==> config.mk <==
export PLATFORM = ihp-sg13g2
export DESIGN_NAME = axi3_arbiter_2to1
export DESIGN_NICKNAME = d
export VERILOG_FILES = /design/src/rtl/axi3_arbiter_2to1.sv
export SDC_FILE = /design/constraint.sdc
export NUM_CORES = 1
export LEC_CHECK = 0
export ABC_AREA = 1
export ABC_CLOCK_PERIOD_IN_PS = 900
export BUFFER_PORTS_ARGS = -buffer_cell sg13g2_buf_4
export CORE_AREA = 20 20 192 195
export CTS_BUF_LIST = sg13g2_buf_16
export DETAILED_ROUTE_END_ITERATION = 6
export DIE_AREA = 0 0 212 215
export PLACE_DENSITY = 0.66
export RECOVER_POWER = 100
export SYNTH_ARGS = -nofsm -noshare
export SYNTH_HDL_FRONTEND = slang
export SYNTH_SLANG_ARGS = --single-unit
==> constraint.sdc <==
create_clock -name clk -period 0.9 [get_ports clk]
set_input_delay 0.09 -clock clk [delete_from_list [all_inputs] [get_ports clk]]
set_output_delay 0.09 -clock clk [all_outputs]
set_load 0.05 [all_outputs]
==> src/rtl/axi3_arbiter_2to1.sv <==
// axi3_arbiter_2to1: round-robin 2:1 AXI3 arbiter, independent read/write paths, one outstanding per path.
module axi3_arbiter_2to1 #(
  parameter int ID_W   = 4,
  parameter int ADDR_W = 32,
  parameter int DATA_W = 32
) (
  input  logic                clk,
  input  logic                rst,
  input  logic [ID_W-1:0]     s0_arid,   s1_arid,
  input  logic [ADDR_W-1:0]   s0_araddr, s1_araddr,
  input  logic [3:0]          s0_arlen,  s1_arlen,
  input  logic [2:0]          s0_arsize, s1_arsize,
  input  logic [1:0]          s0_arburst, s1_arburst,
  input  logic [1:0]          s0_arlock, s1_arlock,
  input  logic [3:0]          s0_arcache, s1_arcache,
  input  logic [2:0]          s0_arprot, s1_arprot,
  input  logic                s0_arvalid, s1_arvalid,
  output logic                s0_arready, s1_arready,
  output logic [ID_W-1:0]     s0_rid,    s1_rid,
  output logic [DATA_W-1:0]   s0_rdata,  s1_rdata,
  output logic [1:0]          s0_rresp,  s1_rresp,
  output logic                s0_rlast,  s1_rlast,
  output logic                s0_rvalid, s1_rvalid,
  input  logic                s0_rready, s1_rready,
  input  logic [ID_W-1:0]     s0_awid,   s1_awid,
  input  logic [ADDR_W-1:0]   s0_awaddr, s1_awaddr,
  input  logic [3:0]          s0_awlen,  s1_awlen,
  input  logic [2:0]          s0_awsize, s1_awsize,
  input  logic [1:0]          s0_awburst, s1_awburst,
  input  logic [1:0]          s0_awlock, s1_awlock,
  input  logic [3:0]          s0_awcache, s1_awcache,
  input  logic [2:0]          s0_awprot, s1_awprot,
  input  logic                s0_awvalid, s1_awvalid,
  output logic                s0_awready, s1_awready,
  input  logic [ID_W-1:0]     s0_wid,    s1_wid,
  input  logic [DATA_W-1:0]   s0_wdata,  s1_wdata,
  input  logic [DATA_W/8-1:0] s0_wstrb,  s1_wstrb,
  input  logic                s0_wlast,  s1_wlast,
  input  logic                s0_wvalid, s1_wvalid,
  output logic                s0_wready, s1_wready,
  output logic [ID_W-1:0]     s0_bid,    s1_bid,
  output logic [1:0]          s0_bresp,  s1_bresp,
  output logic                s0_bvalid, s1_bvalid,
  input  logic                s0_bready, s1_bready,
  output logic [ID_W-1:0]     m_arid,
  output logic [ADDR_W-1:0]   m_araddr,
  output logic [3:0]          m_arlen,
  output logic [2:0]          m_arsize,
  output logic [1:0]          m_arburst,
  output logic [1:0]          m_arlock,
  output logic [3:0]          m_arcache,
  output logic [2:0]          m_arprot,
  output logic                m_arvalid,
  input  logic                m_arready,
  input  logic [ID_W-1:0]     m_rid,
  input  logic [DATA_W-1:0]   m_rdata,
  input  logic [1:0]          m_rresp,
  input  logic                m_rlast,
  input  logic                m_rvalid,
  output logic                m_rready,
  output logic [ID_W-1:0]     m_awid,
  output logic [ADDR_W-1:0]   m_awaddr,
  output logic [3:0]          m_awlen,
  output logic [2:0]          m_awsize,
  output logic [1:0]          m_awburst,
  output logic [1:0]          m_awlock,
  output logic [3:0]          m_awcache,
  output logic [2:0]          m_awprot,
  output logic                m_awvalid,
  input  logic                m_awready,
  output logic [ID_W-1:0]     m_wid,
  output logic [DATA_W-1:0]   m_wdata,
  output logic [DATA_W/8-1:0] m_wstrb,
  output logic                m_wlast,
  output logic                m_wvalid,
  input  logic                m_wready,
  input  logic [ID_W-1:0]     m_bid,
  input  logic [1:0]          m_bresp,
  input  logic                m_bvalid,
  output logic                m_bready
);
  localparam int A_B = ID_W + ADDR_W + 18;
  localparam int R_B = ID_W + DATA_W + 3;
  localparam int W_B = ID_W + DATA_W + DATA_W/8 + 1;
  localparam int B_B = ID_W + 2;
  typedef enum logic [1:0] {R_IDLE, R_ADDR, R_DATA} r_st_t;
  typedef enum logic [1:0] {W_IDLE, W_ADDR, W_DATA, W_RESP} w_st_t;
  r_st_t r_st_q, r_st_d;
  w_st_t w_st_q, w_st_d;
  logic gr_q, gr_d, gw_q, gw_d, last_r_q, last_r_d, last_w_q, last_w_d;
  logic ar_ph, r_ph, aw_ph, w_ph, b_ph;
  logic [A_B-1:0] s0_ar, s1_ar, s0_aw, s1_aw;
  logic [W_B-1:0] s0_w, s1_w;
  logic [R_B-1:0] r_bus;
  logic [B_B-1:0] b_bus;
  assign s0_ar = {s0_arid, s0_araddr, s0_arlen, s0_arsize, s0_arburst, s0_arlock, s0_arcache, s0_arprot};
  assign s1_ar = {s1_arid, s1_araddr, s1_arlen, s1_arsize, s1_arburst, s1_arlock, s1_arcache, s1_arprot};
  assign s0_aw = {s0_awid, s0_awaddr, s0_awlen, s0_awsize, s0_awburst, s0_awlock, s0_awcache, s0_awprot};
  assign s1_aw = {s1_awid, s1_awaddr, s1_awlen, s1_awsize, s1_awburst, s1_awlock, s1_awcache, s1_awprot};
  assign s0_w  = {s0_wid, s0_wdata, s0_wstrb, s0_wlast};
  assign s1_w  = {s1_wid, s1_wdata, s1_wstrb, s1_wlast};
  assign r_bus = {m_rid, m_rdata, m_rresp, m_rlast};
  assign b_bus = {m_bid, m_bresp};
  assign ar_ph = r_st_q == R_ADDR;
  assign r_ph  = r_st_q == R_DATA;
  assign aw_ph = w_st_q == W_ADDR;
  assign w_ph  = w_st_q == W_DATA;
  assign b_ph  = w_st_q == W_RESP;
  // Routing follows the registered grant; unrouted outputs are forced to zero.
  assign {m_arid, m_araddr, m_arlen, m_arsize, m_arburst, m_arlock, m_arcache, m_arprot} = ar_ph ? (gr_q ? s1_ar : s0_ar) : '0;
  assign m_arvalid  = ar_ph;
  assign s0_arready = ar_ph & ~gr_q & m_arready;
  assign s1_arready = ar_ph & gr_q & m_arready;
  assign {s0_rid, s0_rdata, s0_rresp, s0_rlast} = (r_ph & ~gr_q) ? r_bus : '0;
  assign {s1_rid, s1_rdata, s1_rresp, s1_rlast} = (r_ph & gr_q) ? r_bus : '0;
  assign s0_rvalid  = r_ph & ~gr_q & m_rvalid;
  assign s1_rvalid  = r_ph & gr_q & m_rvalid;
  assign m_rready   = r_ph & (gr_q ? s1_rready : s0_rready);
  assign {m_awid, m_awaddr, m_awlen, m_awsize, m_awburst, m_awlock, m_awcache, m_awprot} = aw_ph ? (gw_q ? s1_aw : s0_aw) : '0;
  assign m_awvalid  = aw_ph;
  assign s0_awready = aw_ph & ~gw_q & m_awready;
  assign s1_awready = aw_ph & gw_q & m_awready;
  assign {m_wid, m_wdata, m_wstrb, m_wlast} = w_ph ? (gw_q ? s1_w : s0_w) : '0;
  assign m_wvalid   = w_ph & (gw_q ? s1_wvalid : s0_wvalid);
  assign s0_wready  = w_ph & ~gw_q & m_wready;
  assign s1_wready  = w_ph & gw_q & m_wready;
  assign {s0_bid, s0_bresp} = (b_ph & ~gw_q) ? b_bus : '0;
  assign {s1_bid, s1_bresp} = (b_ph & gw_q) ? b_bus : '0;
  assign s0_bvalid  = b_ph & ~gw_q & m_bvalid;
  assign s1_bvalid  = b_ph & gw_q & m_bvalid;
  assign m_bready   = b_ph & (gw_q ? s1_bready : s0_bready);
  always_comb begin
    r_st_d   = r_st_q;
    gr_d     = gr_q;
    last_r_d = last_r_q;
    w_st_d   = w_st_q;
    gw_d     = gw_q;
    last_w_d = last_w_q;
    case (r_st_q)
      R_IDLE: if (s0_arvalid | s1_arvalid) begin
        r_st_d = R_ADDR;
        gr_d   = (s0_arvalid & s1_arvalid) ? ~last_r_q : s1_arvalid;
      end
      R_ADDR: if (m_arready) begin
        r_st_d   = R_DATA;
        last_r_d = gr_q;
      end
      R_DATA: if (m_rvalid & m_rready & m_rlast) r_st_d = R_IDLE;
      default: r_st_d = R_IDLE;
    endcase
    case (w_st_q)
      W_IDLE: if (s0_awvalid | s1_awvalid) begin
        w_st_d = W_ADDR;
        gw_d   = (s0_awvalid & s1_awvalid) ? ~last_w_q : s1_awvalid;
      end
      W_ADDR: if (m_awready) begin
        w_st_d   = W_DATA;
        last_w_d = gw_q;
      end
      W_DATA: if (m_wvalid & m_wready & m_wlast) w_st_d = W_RESP;
      W_RESP: if (m_bvalid & m_bready) w_st_d = W_IDLE;
      default: w_st_d = W_IDLE;
    endcase
  end
  always_ff @(posedge clk or posedge rst) begin
    if (rst) begin
      r_st_q   <= R_IDLE;
      w_st_q   <= W_IDLE;
      gr_q     <= 1'b0;
      gw_q     <= 1'b0;
      last_r_q <= 1'b1;
      last_w_q <= 1'b1;
    end else begin
      r_st_q   <= r_st_d;
      w_st_q   <= w_st_d;
      gr_q     <= gr_d;
      gw_q     <= gw_d;
      last_r_q <= last_r_d;
      last_w_q <= last_w_d;
    end
  end
endmodule

==> results of run 1 <==
registers in the layout, summed over array words and instances (netlist names):
signal / count
r_st_q: 2
w_st_q: 2
last_w_q: 1
gr_q: 1
last_r_q: 1
gw_q: 1
timing repair:
action,CTS,global route
setup endpoints to repair,255,258
setup buffers,55,17
pin swaps,47,40
hold buffers,0,0
resized for setup,295,64
final timing paths:
path,startpoint,end,slack (ns)
max reg2reg,w_st_q[0],w_st_q[0],-0.18
min in group asynchronous,rst,gw_q,0.52
min,s1_awvalid,gw_q,0.14
max,w_st_q[0],m_wstrb[3],-0.27
min reg2reg,last_w_q,last_w_q,0.30
max in group asynchronous,rst,r_st_q[1],0.36
through the flow:
stage | hold WS (ns) | setup slack (ns) | utilization [%] | std cells | area (sq um)
2_1_floorplan | 0.1931 | -0.3790 | - | 714 | 6216
3_3_place_gp | 0.2693 | -0.1314 | 54.35 | 1398 | 15890
3_5_place_dp | 0.2699 | -0.1932 | 54.38 | 1399 | 15890
4_1_cts | 0.1314 | -0.2660 | 64.23 | 1448 | 18780
5_1_grt | 0.1370 | -0.3446 | 66.03 | 1449 | 19300
6_report | 0.1448 | -0.2742 | 66.03 | 1449 | 19300
worst register-to-register path: stages, from the launching register on:
cell and delay [ns]:
dfrbpq_2 0.20, buf_1 0.09, nor3_2 0.13, buf_8 0.12, buf_16 0.08, nand2_2 0.04, o21ai_1 0.06, nand3_1 0.11
nand2_1 0.05, nand2_1 0.05, nand2_1 0.03
logic make-up after synthesis:
family                 after synthesis  synth area share (%)
AOI/OAI and AO/OA                  159                 25.47
buffers and inverters              257                 29.43
DFF                                  8                 6.903
and+or+nand+nor                    290                 38.19
final cells by class:
type / instances / area [sq um] / area share, %
sequential: 8 / 399.2 / 2.068
timing repair buffer: 773 / 13190 / 68.36
inverter: 216 / 1236 / 6.402
multi-input combinational: 449 / 4335 / 22.46
clock buffer: 3 / 136.1 / 0.7051
layer usage:
layer | wire, um | track usage, % | part of all wire, %
Metal3 | 19070 | 18.96 | 43
Metal5 | 0 | 0 | 0
Metal4 | 1399 | 0.3266 | 3.1
Metal2 | 23980 | 30.62 | 54
cells in the mapped netlist:
cell      count
a21o_1        1
a21oi_1       2
and2_1        1
buf_1        17
buf_2         7
buf_4        12
buf_8         5
dfrbpq_1      8
inv_1       213
inv_4         3
nand2_1     167
nand2_2       5
nand3_1       7
nor2_1      102
nor2_2        3
nor2b_1       2
nor2b_2       1
nor3_1        1
nor3_2        1
o21ai_1     156
power breakdown:
group,switching [mW],internal (mW),total [mW]
Combinational,9.85,8.76,18.6
Clock,0.122,0.484,0.607
Sequential,0.109,0.730,0.839
Total,10.1,9.97,20.0
==> flow_metrics.tcl, run 1 <==
set metrics [dict create \
    crit_required_ns 0.81 \
    syn_area_per_cell_sq_um 7.951 \
    yosysWarnings 1 \
    synthTopCellsByArea "o21ai_1, nand2_1, inv_1" \
    io_buffers 613 \
    grt_usage_pct 12.12 \
    via_per_inst 4.637 \
    synth-seq-cells 8 \
    cp.depth 8 \
    cts_tree "done" \
    coreArea_sq_um 29230 \
    nFillCells 1453 \
    start_util_pct 19.42 \
    layout_min_cycle_time_ns 1.174 \
    hold_viol_final 0 \
    power_mw 20.05 \
    drv_fanout 0 \
    critPathSlowestCell "dfrbpq_2" \
    tap_cells 0 \
    synth_top_area_share_pct 24.93 \
    hold_class "input port to flop" \
    cp_max_fo 8 \
    clkLatencyLatePin_ns 0.12 \
    synth_cells 714 \
    rows 45 \
    critPathBufInv 5 \
    clock-sinks 8 \
    cts.root.buffer_cell "buf_16" \
    hpwl_mm 38.00 \
    area_growth_pct 239.9 \
    grt_pass1_wl_mm 59.56 \
    violations "setup timing" \
    cp_slowest_stage_delay_ns 0.20 \
    max_freq_mhz 851.7 \
    die_h_um 215 \
    seq_area_frac_synth_pct 6.903 \
    nNetsFinal 1811 \
    peakVddDrop_v 0.02009 \
    maxSlewViolCount 0 \
    status "finished with violations" \
    crit_path_start_kind "flop" \
    reg2reg_depth 10 \
    drc_errors 0 \
    clk_pin_slew_worst_paths_ns 0.02 \
    path_cells "buf_1 > nor3_2 > buf_8 > buf_16 > buf_8 > nand2_1 > o21ai_1 > buf_4" \
    period_share_pct 130.5 \
    maxSlewHeadroom_pct 90.08 \
    die-area_sq_um 45580 \
    drive_above_1_share_pct 64.46 \
    fin_worst_skew_ns 0.00004033 \
    holdPathStages 3 \
    fin_setup_tns_ns -49.02 \
    drt-pass1-iter-count 4 \
    ctsLongestPathBuffers 2 \
    yosysUniqueCellTypes 20 \
    boundaryPins 614 \
    cpLargestDelayFamily "buffers and inverters" \
    cts_max_level 1 \
    first_global_vias 7103 \
    die_w_um 212 \
    cp_common_cell "buf_8" \
    p_leak_nw 920.6 \
    setup_viol 256 \
    cts_made_buffers 3 \
    overflow 0 \
    yosysTopAreaCell "o21ai_1" \
    setup_slack_ns -0.2742 \
    layout.cells.most_common "buf_4" \
    gp_congestion 0.6782 \
    dr.first_iter.drc_count 244 \
    worstPathArrival_ns 1.08 \
    maxCapViolations 0 \
    cp-end-kind "primary output" \
    vias 6719 \
    ant_nets 0 \
    rsz0062_at_grt "yes" \
    tightest_slew_ns 0.2488 \
    wl_per_cell_um 30.68 \
    crit_type "flop to primary output" \
    netlist_area_sq_um 5677 \
    antenna_cells 0 \
    grt_antenna_before_repair 0 \
    synth_fp_nets 1074 \
    final_cell_mix "buf_4, inv_1, o21ai_1" \
    postRouteWirelength_mm 44.45 \
    grt_max_degree 9 \
    p_per_area_nw_per_um2 1039 \
]
No activity file was read; power rests on OpenSTA's default activity.
==> run 2: changes to the inputs <==
SETUP_SLACK_MARGIN = 0.05   (was default)
==> run 2 against run 1 <==
The flow still finishes with violations (setup timing). Count of clock-buffer cells in the layout is the same. Clock skew barely moved. Hold slack improved by 0.00050 ns. Maximum frequency up 2.6%. Die area is the same. Critical path type unchanged. Largest power group unchanged.
==> flow_metrics.tcl, run 2 (synthesis results as in run 1) <==
set metrics [dict create \
    crit_path_start_kind "flop" \
    rows 45 \
    layout.cells.most_common "buf_4" \
    nNetsFinal 1798 \
    max_freq_mhz 874.0 \
    maxSlewHeadroom_pct 90.82 \
    drv_fanout 0 \
    clock-sinks 8 \
    boundaryPins 614 \
    vias 6814 \
    wl_metal4_mm 1.207 \
    area_growth_pct 238.1 \
    r2r_slack_ns -0.18 \
    cts.root.buffer_cell "buf_16" \
    wl_metal3_mm 19.35 \
    grt_pass1_wl_mm 57.84 \
    cp-end-kind "primary output" \
    io_buffers 613 \
    tap_cells 0 \
    reg_top3 "r_st_q: 2 flops, w_st_q: 2 flops" \
    p_sw_share_pct 50.32 \
    cpLargestDelayFamily "buffers and inverters" \
    nFillCells 1458 \
    cp_max_fo 8 \
    start_util_pct 19.42 \
    grt_antenna_before_repair 0 \
    holdWs_ns 0.1453 \
    p_switching_mw 10.06 \
    combPwrFrac_pct 92.8 \
    overflow 0 \
    cp_common_cell "buf_8" \
    path_cells "inv_2 > nor2_2 > nand2_2 > buf_8 > buf_8 > o21ai_1 > buf_4" \
    drive_above_1_share_pct 65.25 \
    crit_required_ns 0.81 \
    crit_end "m_arlock[0]" \
    setup_slack_ns -0.2442 \
    hpwl_mm 38.33 \
    critPathSlowestCell "dfrbpq_2" \
    cts_tree "done" \
    grt_max_degree 9 \
    layout_min_cycle_time_ns 1.144 \
    p_leak_nw 930.8 \
    setup_viol 255 \
    p_seq_share_pct 4.2 \
    worstPathArrival_ns 1.05 \
    ant_nets 0 \
    maxSlewViolCount 0 \
    maxCapViolations 0 \
    die_h_um 215 \
    hold_viol_final 0 \
    violations "setup timing" \
    first_global_vias 6932 \
    clk_pin_slew_worst_paths_ns 0.02 \
    r2r_end "w_st_q[0]" \
    gp_congestion 0.6706 \
    postRouteWirelength_mm 44.71 \
    cts_made_buffers 3 \
    ctsHoldBuffers 0 \
    coreArea_sq_um 29230 \
    hold_class "input port to flop" \
    status "finished with violations" \
    drc_errors 0 \
    r2r_start "w_st_q[0]" \
    antenna_cells 0 \
    crit_start "r_st_q[0]" \
    p_per_area_nw_per_um2 1041 \
    period_share_pct 127.1 \
    p_clk_share_pct 3.0 \
    peakVddDrop_v 0.01805 \
    cp_slowest_stage_delay_ns 0.18 \
    top_layer "Metal4" \
    via_per_inst 4.745 \
    metal2_length_mm 24.16 \
    final_cell_mix "buf_4, inv_1, o21ai_1, buf_8, nor2_2" \
    reg2reg_depth 10 \
    clkLatencyLatePin_ns 0.12 \
    stdcell_area_sq_um 19200 \
    die-area_sq_um 45580 \
    critPathBufInv 4 \
    drt-pass1-iter-count 4 \
    cp.depth 7 \
    tightest_slew_ns 0.2302 \
    cts_max_level 1 \
    grt_usage_pct 11.86 \
    rsz0062_at_grt "yes" \
    crit_type "flop to primary output" \
    dr.first_iter.drc_count 245 \
    fin_worst_skew_ns 0.00008352 \
    wl_per_cell_um 31.14 \
    die_w_um 212 \
    place_area_sq_um 15840 \
    p_int_mw 9.931 \
    ctsLongestPathBuffers 2 \
]
-- run 2: worst min path at each step --
stage	from	end	slack (ns)	cells past startpoint
2_1_floorplan	s1_awvalid	gw_q	0.19	2
3_3_place_gp	s1_awvalid	gw_q	0.27	3
3_5_place_dp	s1_arvalid	gr_q	0.27	3
4_1_cts	s1_arvalid	gr_q	0.13	3
5_1_grt	s1_arvalid	gr_q	0.15	3
6_report	s1_arvalid	gr_q	0.15	3
-- run 2: layout make-up --
class	count	area, sq um	area share (%)
flip-flops and latches	8	401.0	2.089
inverters	216	1207	6.285
clock buffers	3	136.1	0.7089
multi-input cells	449	4307	22.44
repair buffers	760	13150	68.48
-- run 2: timing repair --
item	in CTS	in global routing
setup buffers	29	17
setup endpoints to repair	255	259
endpoints found under the hold margin	0	0
resized for setup	237	125
pin swaps	43	43
-- run 2: worst min-delay path, cell delays in order --
cell and delay (ns):
buf_4 0.06, nand3_1 0.04, o21ai_1 0.04
-- run 2: stage by stage --
step / setup WS [ns] / power (mW) / utilization (%) / setup TNS (ns) / instances
after floorplan: -0.3790 / 9.123 / - / -46.16 / 714
after global routing: -0.3191 / 20.75 / 65.67 / -64.84 / 1436
after global placement: -0.09890 / 15.32 / 54.19 / -12.85 / 1400
after CTS: -0.2406 / 18.66 / 62.38 / -44.91 / 1431
final: -0.2442 / 19.99 / 65.67 / -45.06 / 1436
after detailed placement: -0.1214 / 15.38 / 54.19 / -15.84 / 1400
-- run 2: metal layers --
layer | GRT usage (%) | vias up
Metal4 | 0.1682 | 0
Metal1 | - | 3522
Metal2 | 29.05 | 3129
Metal3 | 19.38 | 163
Metal5 | 0 | -
-- run 2: power groups by stage --
stage | clock network (mW) | registers (mW) | logic, mW
after floorplan | 0 | 0.826 | 8.30
after global placement | 0 | 0.814 | 14.5
after detailed placement | 0 | 0.820 | 14.6
after CTS | 0.612 | 0.832 | 17.2
after global routing | 0.630 | 0.850 | 19.3
final | 0.604 | 0.832 | 18.6
==> run 3: changes to the inputs <==
PLACE_DENSITY = default   (was 0.66)
==> run 3 against run 2 <==
Cell count increased by 0.42%. Largest power group unchanged. Routed wire length decreased by 0.84%. Power decreased by 3.6%. Critical path depth increased by 2. Maximum frequency decreased by 0.14%. Count of clock-buffer cells in the layout unchanged. Sequential power increased by 2%. Core utilization decreased by 1.5 points. Non-clock buffer count increased by 6. The flow still finishes with violations (setup timing).
==> flow_metrics.tcl, run 3 (synthesis results as in run 1) <==
set metrics [dict create \
    tap_cells 0 \
    clk_pin_slew_worst_paths_ns 0.02 \
    io_buffers 613 \
    maxSlewHeadroom_pct 90.40 \
    start_util_pct 19.42 \
    first_global_vias 6898 \
    layout_min_cycle_time_ns 1.146 \
    die-area_sq_um 45580 \
    hold_viol_final 0 \
    layout.cells.most_common "buf_4" \
    drv_fanout 0 \
    die_h_um 215 \
    clock-sinks 8 \
    fin_setup_tns_ns -41.29 \
    cts.root.buffer_cell "buf_16" \
    ant_nets 0 \
    grt_pass1_wl_mm 59.26 \
    worstPathArrival_ns 1.06 \
    peakVddDrop_v 0.03753 \
    grt_antenna_before_repair 0 \
    max_freq_mhz 872.7 \
    die_w_um 212 \
    critPathSlowestCell "dfrbpq_2" \
    holdWs_ns 0.1489 \
    coreArea_sq_um 29230 \
    dr.first_iter.drc_count 310 \
    ctsLongestPathBuffers 2 \
    p_leak_nw 935.9 \
    crit_required_ns 0.81 \
    nFillCells 1498 \
    cts_made_buffers 3 \
    clkLatencyLatePin_ns 0.12 \
    hold_path_startpoint "s1_awvalid" \
    maxSlewViolCount 0 \
    holdPathStages 3 \
    r2r_start "w_st_q[0]" \
    hpwl_mm 38.70 \
    drt-pass1-iter-count 4 \
    cts_tree "done" \
    tightest_slew_ns 0.2407 \
    multi_input_area_sq_um 4244 \
    placedCellCount 1400 \
    min_to "gw_q" \
    drive_above_1_share_pct 63.11 \
    wl_per_cell_um 30.75 \
    postRouteWirelength_mm 44.34 \
    boundaryPins 614 \
    grt_max_degree 9 \
    cp_max_fo 8 \
    grt_usage_pct 12.16 \
    reg2reg_depth 9 \
    regArea_sq_um 402.8 \
    via_per_inst 4.664 \
    path_cells "inv_4 > nor2_2 > nand2_2 > inv_4 > buf_8 > buf_16 > nand2_2 > o21ai_1 > buf_4" \
    crit_type "flop to primary output" \
    overflow 0 \
    cp-end-kind "primary output" \
    r2r_end "w_st_q[0]" \
    setup_slack_ns -0.2459 \
    final_cell_mix "buf_4, inv_1, o21ai_1" \
    status "finished with violations" \
    cts_max_level 1 \
    vias 6726 \
    cp_slowest_stage_delay_ns 0.20 \
    antenna_cells 0 \
    gp_congestion 0.6646 \
    r2r_slack_ns -0.15 \
    crit_path_start_kind "flop" \
    period_share_pct 127.3 \
    reg_top3 "r_st_q: 2 flops, w_st_q: 2 flops" \
    fin_worst_skew_ns 0.0001178 \
    setup_viol 256 \
    finalNonFillerCells 1442 \
    rows 45 \
    drc_errors 0 \
    hold_class "input port to flop" \
    area_growth_pct 230.4 \
    maxCapViolations 0 \
    nNetsFinal 1804 \
    p_per_area_nw_per_um2 1028 \
    violations "setup timing" \
    rsz0062_at_grt "yes" \
]
[run 3: power by group]
| part | internal [mW] | switching (mW) |
|---|---|---|
| Clock | 0.484 | 0.122 |
| Sequential | 0.737 | 0.110 |
| Combinational | 8.16 | 9.66 |
| Total | 9.38 | 9.90 |
[run 3: worst max-delay path: cells and delay by family, from the launching register on]
kind / cells / cell delay [ns]
buf+inv: 5 / 0.46
simple gates: 3 / 0.22
flops: 1 / 0.20
compound gates: 1 / 0.06
[run 3: stage by stage]
step	power, mW	setup WS (ns)	area [sq um]	util (%)
6_report	19.27	-0.2459	18760	64.17
5_1_grt	20.10	-0.3250	18760	64.17
4_1_cts	18.59	-0.2262	18290	62.58
3_5_place_dp	15.44	-0.1205	15870	54.31
3_3_place_gp	15.41	-0.09603	15870	54.31
2_1_floorplan	9.123	-0.3790	6276	-
[run 3: layout make-up]
class / count / share of cell area, %
Inverter: 216 / 6.491
Sequential cell: 8 / 2.147
Timing Repair Buffer: 766 / 68.01
Multi-Input combinational cell: 449 / 22.63
Clock buffer: 3 / 0.7255
[run 3: worst max-delay path by stage]
stage | cells after the start | end | slack (ns) | from
2_1_floorplan | 6 | m_awaddr[10] | -0.38 | w_st_q[0]
3_3_place_gp | 7 | m_awlock[0] | -0.1 | w_st_q[0]
3_5_place_dp | 7 | m_awlock[0] | -0.12 | w_st_q[0]
4_1_cts | 7 | m_awid[1] | -0.23 | w_st_q[0]
5_1_grt | 9 | m_awcache[2] | -0.32 | w_st_q[0]
6_report | 9 | m_awaddr[29] | -0.25 | w_st_q[0]
[run 3: what timing repair did]
item	4_1_cts	5_1_grt
hold buffers	0	0
setup buffers	34	15
pin swaps	42	36
setup endpoints to repair	257	261
gates resized for setup	248	55
[run 3: per-layer routing]
layer	track usage, %	up-vias	wire length [um]
Metal1	-	3527	-
Metal2	30.78	3050	23920
Metal3	19.08	147	19130
Metal4	0.2177	2	1250
Metal5	0	-	35
